File: config.mk
export PLATFORM = ihp-sg13g2
export DESIGN_NAME = mem_bus_arbiter
export DESIGN_NICKNAME = d
export VERILOG_FILES = /design/src/rtl/bus_pkg.sv /design/src/rtl/mem_bus_arbiter_rr_pick2.sv /design/src/rtl/mem_bus_arbiter.sv
export SDC_FILE = /design/constraint.sdc
export NUM_CORES = 1
export LEC_CHECK = 0
export BUFFER_PORTS_ARGS = -buffer_cell sg13g2_buf_2
export CORE_MARGIN = 20
export CORE_UTILIZATION = 40
export DETAILED_ROUTE_END_ITERATION = 8
export GPL_TIMING_DRIVEN = 0
export PLACE_DENSITY_LB_ADDON = 0.15
export SLEW_MARGIN = 20
export SYNTH_ARGS = -nofsm -noshare
export SYNTH_HDL_FRONTEND = slang
export SYNTH_SLANG_ARGS = --single-unit
File: constraint.sdc
create_clock -name clock -period 3.1 [get_ports clock]
set_input_delay 0.31 -clock clock [delete_from_list [all_inputs] [get_ports clock]]
set_output_delay 0.31 -clock clock [all_outputs]
set_load 0.05 [all_outputs]
File: src/rtl/bus_pkg.sv
// Shared bus definitions for the CPU, the memory model and the memory bus arbiter.
// State encodings, read/write strobe values and default bus widths.
package bus_pkg;

  localparam int AW_DEFAULT = 32;
  localparam int DW_DEFAULT = 32;

  localparam logic RW_READ  = 1'b0;
  localparam logic RW_WRITE = 1'b1;

  typedef enum logic [1:0] {
    ST_IDLE = 2'd0,
    ST_BUSY = 2'd1,
    ST_ACK  = 2'd2
  } bus_state_e;

endpackage

File: src/rtl/mem_bus_arbiter_rr_pick2.sv
// Two-way round-robin picker: chooses a winner from the live requests and the last grant.
// Purely combinational; the pointer register lives in the arbiter.
module rr_pick2 (
  input  logic req0_i,
  input  logic req1_i,
  input  logic lastGrant_i,
  output logic valid_o,
  output logic winner_o
);

  // On a tie the port that did not win last time goes first.
  always_comb begin
    valid_o  = req0_i | req1_i;
    winner_o = 1'b0;
    if (req0_i && req1_i) begin
      winner_o = ~lastGrant_i;
    end else if (req1_i) begin
      winner_o = 1'b1;
    end
  end

endmodule

File: src/rtl/mem_bus_arbiter.sv
// Shares one memory port between the CPU (port 0) and a secondary master (port 1).
// Round-robin, one transaction at a time, fixed memory latency, req/ack handshake.
module mem_bus_arbiter
  import bus_pkg::*;
#(
  parameter int AW          = AW_DEFAULT,
  parameter int DW          = DW_DEFAULT,
  parameter int MEM_LATENCY = 2
) (
  input  logic          clock,
  input  logic          reset,
  input  logic          req0,
  input  logic          req1,
  input  logic          rw0,
  input  logic          rw1,
  input  logic [AW-1:0] addr0,
  input  logic [AW-1:0] addr1,
  input  logic [DW-1:0] wdata0,
  input  logic [DW-1:0] wdata1,
  output logic [DW-1:0] rdata0,
  output logic [DW-1:0] rdata1,
  output logic          ack0,
  output logic          ack1,
  output logic          gnt0,
  output logic          gnt1,
  output logic          busy,
  output logic [AW-1:0] mem_address,
  output logic [DW-1:0] mem_datao,
  output logic          mem_rw,
  input  logic [DW-1:0] mem_data
);

  localparam int CW = (MEM_LATENCY < 1) ? 1 : $clog2(MEM_LATENCY + 1);
  localparam logic [CW-1:0] CNT_INIT = CW'(MEM_LATENCY - 1);

  bus_state_e    state_q, state_d;
  logic [CW-1:0] cnt_q, cnt_d;
  logic          lastGrant_q, lastGrant_d;
  logic          owner_q, owner_d;
  logic          rwLat_q, rwLat_d;
  logic [AW-1:0] addrLat_q, addrLat_d;
  logic [DW-1:0] wdataLat_q, wdataLat_d;
  logic [DW-1:0] rdata0_q, rdata0_d;
  logic [DW-1:0] rdata1_q, rdata1_d;

  logic pickValid;
  logic pickWinner;

  rr_pick2 u_pick (
    .req0_i      (req0),
    .req1_i      (req1),
    .lastGrant_i (lastGrant_q),
    .valid_o     (pickValid),
    .winner_o    (pickWinner)
  );

  // lastGrant resets to 1 so that port 0 takes the first tie.
  always_ff @(posedge clock) begin
    if (reset) begin
      state_q     <= ST_IDLE;
      cnt_q       <= '0;
      lastGrant_q <= 1'b1;
      owner_q     <= 1'b0;
      rwLat_q     <= RW_READ;
      addrLat_q   <= '0;
      wdataLat_q  <= '0;
      rdata0_q    <= '0;
      rdata1_q    <= '0;
    end else begin
      state_q     <= state_d;
      cnt_q       <= cnt_d;
      lastGrant_q <= lastGrant_d;
      owner_q     <= owner_d;
      rwLat_q     <= rwLat_d;
      addrLat_q   <= addrLat_d;
      wdataLat_q  <= wdataLat_d;
      rdata0_q    <= rdata0_d;
      rdata1_q    <= rdata1_d;
    end
  end

  // Requests are only looked at in IDLE; BUSY runs purely off the latched copies.
  always_comb begin
    state_d     = state_q;
    cnt_d       = cnt_q;
    lastGrant_d = lastGrant_q;
    owner_d     = owner_q;
    rwLat_d     = rwLat_q;
    addrLat_d   = addrLat_q;
    wdataLat_d  = wdataLat_q;
    rdata0_d    = rdata0_q;
    rdata1_d    = rdata1_q;
    case (state_q)
      ST_IDLE: begin
        if (pickValid) begin
          state_d     = ST_BUSY;
          owner_d     = pickWinner;
          lastGrant_d = pickWinner;
          cnt_d       = CNT_INIT;
          rwLat_d     = pickWinner ? rw1 : rw0;
          addrLat_d   = pickWinner ? addr1 : addr0;
          wdataLat_d  = pickWinner ? wdata1 : wdata0;
        end
      end
      ST_BUSY: begin
        if (cnt_q == '0) begin
          state_d = ST_ACK;
          if (rwLat_q == RW_READ) begin
            if (owner_q) begin
              rdata1_d = mem_data;
            end else begin
              rdata0_d = mem_data;
            end
          end
        end else begin
          cnt_d = cnt_q - CW'(1);
        end
      end
      ST_ACK: begin
        state_d = ST_IDLE;
      end
      default: begin
        state_d = ST_IDLE;
      end
    endcase
  end

  assign busy        = (state_q != ST_IDLE);
  assign gnt0        = busy && !owner_q;
  assign gnt1        = busy && owner_q;
  assign ack0        = (state_q == ST_ACK) && !owner_q;
  assign ack1        = (state_q == ST_ACK) && owner_q;
  assign mem_rw      = (state_q == ST_BUSY) && (rwLat_q == RW_WRITE);
  assign mem_address = addrLat_q;
  assign mem_datao   = wdataLat_q;
  assign rdata0      = rdata0_q;
  assign rdata1      = rdata1_q;

endmodule

======== Word-level counts from Yosys, hierarchy flattened ========
Index checks and enable logic that the tools add are counted.
Widths: inputs -> output; s select.
operators by class
  add/subtract/negate cells ............... 1
  eq/ne operators ......................... 5
  muxes and demuxes ....................... 10
  bitwise logic cells ..................... 4
  reductions and logical operators ........ 16
operators with widths
  cell                 count
  $mux 32              2
  $pmux 2 s2           2
  $reduce_and 4->1     2
  $logic_and 1x1->1    6
  $mux 2               3
  $ne 2x2->1 const B   3
  $logic_not 2->1      2
  $reduce_and 2->1     2
  $reduce_bool 2->1    2
  $mux 1               3
  $not 1->1            3
  $reduce_and 3->1     1
  $eq 2x1->1 const B   1
  $eq 2x2->1 const B   1
  $sub 2x1->2 const B  1
  $logic_not 1->1      1
  $or 1x1->1           1
storage, ports and cells
  register bits after elaboration ......... 135
  output and inout port bits .............. 134

======== Logic depth before layout (Yosys ltp) ========
Gate-level depths: netlist of run 1.
  depth in word-level cells ............... 3
  depth in mapped cells ................... 7
  gate-level depth less buffers ........... 4

======== Modules after synthesis ========
Synthesis of run 1 repeated with hierarchy kept, for this count alone.
second synthesis, totals
  cells, all modules ...................... 659
  area, all modules ....................... 12559.3 um^2
by module, submodules not included
  module           instances  cells each  area an instance (um^2)  seq. area each (um^2)
  mem_bus_arbiter  1          656         12535.7                  6613.5
  rr_pick2         1          3           23.6                     0.0

======== Worst setup path before layout of run 1 ========
No wires, ideal clock.
  kind .................................... reg2reg
  start point ............................. register cnt_q[0]
  end point ............................... register rdata0_q[10] (netlist: rdata0[10])
  data arrival time ....................... 960 ps
  required time ........................... 2978 ps
  setup slack ............................. 2018 ps
  stages on the path, launching flop included .. 6
  buffers on the path ..................... 2
  clock period less this slack ............ 1082 ps
  cell sequence ........................... dfrbpq_1 > or2_1 > buf_4 > nor4_2 > buf_8 > mux2_1
between the ends
  cells in the longest elaborated chain, start to end .. 2
RTL lines
  what                               RTL line                source
  start: declaration                 mem_bus_arbiter.sv:37   logic [CW-1:0] cnt_q, cnt_d;
  start signal: assignment           mem_bus_arbiter.sv:71   cnt_q <= cnt_d;
  $logic_not 2->1                    mem_bus_arbiter.sv:106  if (cnt_q == '0) begin
  $reduce_and 4->1 (no source line)  -
  end signal: assignment             mem_bus_arbiter.sv:77   rdata0_q <= rdata0_d;
  end: declaration                   mem_bus_arbiter.sv:43   logic [DW-1:0] rdata0_q, rdata0_d;
Every way passes these cells.
A chain may end at the register's enable or synchronous reset.

======== Worst setup path in the final report of run 1 ========
  start point ............................. register state_q[0]
  end point ............................... register rwLat_q
between the ends
  cells in the longest elaborated chain, start to end .. 2
RTL lines
  what                               RTL line               source
  start: declaration                 mem_bus_arbiter.sv:36  bus_state_e state_q, state_d;
  start signal: assignment           mem_bus_arbiter.sv:70  state_q <= state_d;
  $logic_not 2->1                    mem_bus_arbiter.sv:93  case (state_q)
  $reduce_and 2->1 (no source line)  -
  end signal: assignment             mem_bus_arbiter.sv:74  rwLat_q <= rwLat_d;
  end: declaration                   mem_bus_arbiter.sv:40  logic rwLat_q, rwLat_d;
Every way passes these cells.

==> results.md, run 1 <==
* Status: complete, but fails checks
* Failing checks: fanout limit
* Routability cong. at 0.579
* Lkg Pwr at 943 nW
* CP bufs+invs at 7
* I/O Pins at 300
* Num Clock Sinks at 135
* Worst path cell trace: nor2_1 > buf_2 > buf_1 > inv_1 > buf_2 > buf_1 > buf_2 > buf_1 > a221oi_1 > a221oi_1
* Initial Utilization at 0.409
* RSZ-0062 raised after global routing: false
* Metal2 wire length at 20000 um
* Setup TNS at 0 ps
* Final-report hold violation count at 0
* Routed wl Metal4 at 1230 um
* Yosys warns at 1
* Grt ovf at 0
* Postcts setup bufs at 0
* Hold-fix buffers at CTS at 0
* Die ar. at 0.0490 mm2
* Worst Tran Pin Value at 430 ps
* Total Wirelength at 40100 um
* Core region area at 0.0321 mm2
* Tapcells at 0
* Die W at 221 um
* Fin util at 0.589
* Kind of critical path: flop to flop
* HP Class: primary input to flop
* DRC viols at 0
* Minimum clock period at 1720 ps
* Vias/cell at 5.62
* Fmax at 582 MHz
* Vias at 7361
* Total track usage at 0.107
* Area delta synth->final at 44.1%
* Max Cap Violations at 0
* Vias in the first global route at 7712
* TritonCTS buffer count at 49
* # resized after CTS at 0
* Pins over their fanout limit at 1
* Commonest non-fill, non-tap cell in the layout: buf_2
* Die Height at 221 um
* CTS tree: built
* Post-DR wirelength/cell at 30.6 um
* First-iteration detailed-routing DRC count at 438
* Final HPWL DP at 32100 um
* Max-slew headroom at 0.829
* Maximum clock path buffer count at 3
* H-Tree Depth at 5
* Cell variety after synth at 27
* Clk Latency, worst-skew pair at 370 ps
* Antenna-violating nets left at 0
* Seq cells post-synth at 135
* Metal3 WL post-DR at 18900 um
* Critical Path Fanout Max at 8
* Period utilization at 0.554
* Synthesized instance count at 742
* Setup crit start kind: flop
* Largest net degree at the start of global routing at 17
* Setup violators final at 0
* Synthesized area at 0.0132 mm2
* N_diodes at 0
* Required time worst endpoint at 3320 ps
* Clock transition at path regs at 30 ps
* Delay-heaviest family, CP: buffers and inverters
* Peak per-stage delay on the critical path at 220 ps
* Root Buffer: buf_8
* First-pass DRT Iterations at 5
* Max Slew Vio Count at 0
* Worst vdd ir at 5.64 mV
* Slowest CP cell: dfrbpq_1
* CP endpoint kind: flop
* Most frequent cells in the layout: buf_2, buf_1, dfrbpq_1, tiehi, a221oi_1
* WP data arrival at 1940 ps
* Initial antenna violation count at 0
* Sequential element share of the synthesized area at 0.503
* Worst Skew at 11.1 ps
* Share of layout cells above drive strength 1 at 0.290
* Port bufs at 297
* Global-route wire length before repair at 58300 um
* Fin nets at 1471
* Power per cell area at 301 mW/mm2
* Synth Area per Inst at 17.7 um2
* Highest Signal Layer: Metal4
* FP Rows at 47
synthesized netlist by cell type:
library cell	number	area, um2
nand2_1	3	21.8
nor3_1	3	27.2
nor2b_1	98	889
nor4_2	1	21.8
or2_1	2	18.1
nand3_1	1	9.07
a21o_1	1	12.7
and2_1	66	599
nand2b_1	1	9.07
buf_8	3	70.8
a221oi_1	131	1900
and4_2	1	16.3
buf_1	59	428
or4_2	1	16.3
and3_1	1	12.7
inv_1	70	381
buf_4	5	72.6
nor2_1	4	29.0
a21oi_1	4	36.3
mux2_2	2	39.9
inv_2	1	7.26
mux2_1	62	1120
nand2b_2	1	14.5
o21ai_1	66	599
tiehi	1	7.26
dfrbpq_1	135	6610
buf_2	19	172
power breakdown:
part	switching [mW]	internal (mW)	total (mW)
clock network	0.659	1.53	2.19
logic	0.590	0.332	0.922
registers	0.0453	2.54	2.59
worst min-delay path, cell delays in order:
cell and delay (ps):
buf_2 60, o21ai_1 40, a221oi_1 50
cells by family (layout without fill, tap and decap cells):
kind of cell,count (synthesis),after routing,synth area share
compound gates,202,202,0.194
buf+inv,157,591,0.0861
flops,135,135,0.503
mux,64,64,0.0886
other cells,1,135,0.000552
simple gates,183,183,0.128
per-layer routing:
| metal | up-vias | GRT usage |
|---|---|---|
| Metal1 | 3765 | - |
| Metal2 | 3425 | 0.259 |
| Metal3 | 171 | 0.178 |
| Metal4 | 0 | 0.000907 |
| Metal5 | - | 0 |
registers in the layout, summed over array words and instances, names as in the netlist:
name,cells
cnt_q,2
rwLat_q,1
lastGrant_q,1
rdata1,32
state_q,2
mem_datao,32
rdata0,32
mem_address,32
owner_q,1
worst paths after layout:
path / start / to / slack, ps / depth (start not counted)
worst max register to register: state_q[0] / rwLat_q / 1380 / 10
worst max-delay path: state_q[0] / rwLat_q / 1380 / 10
worst min-delay path: addr0[5] / mem_address[5] / 130 / 3
worst min register to register: mem_address[2] / mem_address[2] / 300 / 2
cell type report:
class                           count  area, um2
Multi-Input combinational cell    449       5400
Tie cell                          135        980
Fill cell                        1780      13200
Clock inverter                      7       38.1
Sequential cell                   135       6610
Buffer                             86        744
Inverter                           71        388
Timing Repair Buffer              378       3280
Clock buffer                       49       1500
through the flow:
stage	hold slack [ps]	instance area (um2)	power, mW	worst slack (ps)	instances
after floorplan	285	14100	3.18	2020	876
after global placement	291	16800	3.47	1690	1173
after detailed placement	293	17400	3.53	1400	1254
after CTS	96.0	18900	5.73	1430	1310
after global routing	75.8	18900	5.91	1280	1310
final	126	18900	5.70	1380	1310
No activity file was read; power rests on OpenSTA's default activity.
==> run 2: changes to the inputs <==
--- a/config.mk
+++ b/config.mk
@@ -5,6 +5,7 @@
 export SDC_FILE = /design/constraint.sdc
 export NUM_CORES = 1
 export LEC_CHECK = 0
+export ABC_AREA = 1
 export BUFFER_PORTS_ARGS = -buffer_cell sg13g2_buf_2
 export CORE_MARGIN = 20
 export CORE_UTILIZATION = 40
==> constraint.sdc (replaced) <==
create_clock -name clock -period 1.8 [get_ports clock]
set_input_delay 0.18 -clock clock [delete_from_list [all_inputs] [get_ports clock]]
set_output_delay 0.18 -clock clock [all_outputs]
set_load 0.05 [all_outputs]
==> run 2 against run 1 <==
Effect of this change: the run still ends with fanout limit unresolved; sequential share of layout area is 2.8 points lower; sequential power is 75% higher; synthesized area is 4.8% higher; first-iteration DRC count is 14% lower; sequential cell count stayed put; critical endpoint is now ack0; routed wire length is 2.2% lower; count of clock-buffer cells in the layout stayed put; clock power is 73% higher; cell area is 8.6% higher; cell count is 18% higher; critical path depth is 4 lower.
==> results.md, run 2 <==
* Status: complete, but fails checks
* Failing checks: fanout limit
* Area delta synth->final at 49.3%
* Most frequent cells in the layout: buf_2, nand2_1, dfrbpq_1, tiehi, nor2b_1
* N_diodes at 0
* Setup violators final at 0
* First-pass DRT Iterations at 4
* Commonest non-fill, non-tap cell in the layout: buf_2
* Clock transition at path regs at 30 ps
* Initial Utilization at 0.410
* WP data arrival at 1460 ps
* First-iteration detailed-routing DRC count at 378
* Lkg Pwr at 960 nW
* FP Rows at 48
* Combinational share of power at 0.195
* Max-slew headroom at 0.869
* Synth Area per Inst at 14.9 um2
* Pins over their fanout limit at 1
* Maximum clock path buffer count at 3
* Fin nets at 1708
* Sw Ratio at 0.238
* Antenna-violating nets left at 0
* Max Cap Violations at 0
* Synthesized instance count at 925
* Vias/cell at 5.00
* DRC viols at 0
* Die Height at 226 um
* Synthesized area at 0.0138 mm2
* Power per cell area at 502 mW/mm2
* Cell variety after synth at 22
* Period utilization at 0.912
* Core region area at 0.0336 mm2
* Synth Flop Type: dfrbpq_1
* Setup crit start kind: flop
* Share of layout cells above drive strength 1 at 0.303
* Vias in the first global route at 8387
* RSZ-0062 raised after global routing: false
* Total Wirelength at 39200 um
* Kind of critical path: flop to primary output
* Yosys top cell area share at 0.480
* Post-DR wirelength/cell at 25.3 um
* Largest net degree at the start of global routing at 17
* Final HPWL DP at 31000 um
* Fin util at 0.612
* Tapcells at 0
* Critical Path Fanout Max at 8
* I/O Pins at 300
* Total track usage at 0.102
* H-Tree Depth at 5
* Int Power at 7.86 mW
* Required time worst endpoint at 1620 ps
* Seq pwr share at 0.439
* Sequential element share of the synthesized area at 0.480
* Worst vdd ir at 16.9 mV
* Vias at 7729
* Die ar. at 0.0509 mm2
* Port bufs at 298
* Switching power at 2.46 mW
* Clk Latency, worst-skew pair at 380 ps
* Worst Tran Pin Value at 328 ps
* Fmax at 609 MHz
* CP endpoint kind: primary output
* Minimum clock period at 1640 ps
* TritonCTS buffer count at 49
* Die W at 226 um
* CTS tree: built
* Routability cong. at 0.621
* Global-route wire length before repair at 59200 um
* HP Class: primary input to flop
* Post-synth top cells: nand2_1, dfrbpq_1, nor2b_1
* Max Slew Vio Count at 0
* Final-report hold violation count at 0
* Num Clock Sinks at 135
* Count leader, synth: nand2_1
* Yosys warns at 1
* Initial antenna violation count at 0
* Root Buffer: buf_8
* Power share of the clock group at 0.366
* Setup TNS at 0 ps
* Worst Skew at 15.2 ps
* Seq cells post-synth at 135
* Post-synth top area cell: dfrbpq_1
* Grt ovf at 0
* Synth area leaders: dfrbpq_1, nand2_1, nor2b_1
-- run 2: what timing repair did --
item                                    4_1_cts  5_1_grt
endpoints found under the setup margin        0       24
gates resized for setup                       0        2
setup buffers                                 0        0
hold buffers                                 65        0
endpoints found under the hold margin        65        0
-- run 2: through the flow --
step | instances | worst slack [ps] | power [mW] | hold WS [ps] | area [um2]
2_1_floorplan | 1059 | 662 | 5.83 | 270 | 14800
3_3_place_gp | 1357 | 675 | 6.39 | 284 | 17500
3_5_place_dp | 1426 | 91.4 | 6.48 | 291 | 18000
4_1_cts | 1547 | 55.2 | 10.4 | 36.3 | 20600
5_1_grt | 1547 | 36.0 | 10.7 | 20.0 | 20600
6_report | 1547 | 158 | 10.3 | 44.8 | 20600
-- run 2: area by class of cell --
cell class	count	area [um2]
Clock inverter	7	38.1
Buffer	74	1160
Tie cell	135	980
Multi-Input combinational cell	610	5400
Inverter	105	610
Timing Repair Buffer	432	4270
Clock buffer	49	1500
Fill cell	1864	13000
Sequential cell	135	6610
-- run 2: kinds of logic (layout without fill, tap and decap cells) --
kind of cell / after synthesis / after routing / share of synthesized area
and+or+nand+nor: 477 / 477 / 0.294
buffers and inverters: 179 / 667 / 0.128
other: 1 / 135 / 0.000527
AOI/OAI and AO/OA: 133 / 133 / 0.0970
DFF: 135 / 135 / 0.480
-- run 2: final timing paths --
kind	startpoint	endpoint	slack [ps]	depth (start not counted)
worst max-delay path	owner_q	ack0	160	6
worst min-delay path	reset	owner_q	40	2
worst max register to register	state_q[0]	mem_datao[18]	210	9
worst min register to register	cnt_q[1]	cnt_q[1]	300	2
-- run 2: worst max-delay path, stage by stage (launching register included) --
cell and delay (ps):
dfrbpq_1 170, buf_4 90, buf_1 200, buf_1 170, buf_1 210, nor3_2 100, buf_2 150
-- run 2: layer usage --
metal | wire length, um | global-route usage | vias up | share of wire
Metal5 | 0 | 0 | - | 0
Metal2 | 20200 | 0.246 | 3481 | 0.52
Metal1 | - | - | 4141 | -
Metal3 | 18200 | 0.170 | 107 | 0.46
Metal4 | 776 | 0.000516 | 0 | 0.020
-- run 2: power groups by stage --
stage               clock network, mW  logic [mW]  registers, mW
CTS                              3.83        2.01           4.54
finish                           3.78        2.01           4.53
detailed placement                  0        1.91           4.57
floorplan                           0       0.841           4.99
global placement                    0        1.83           4.56
global route                     3.98        2.17           4.56
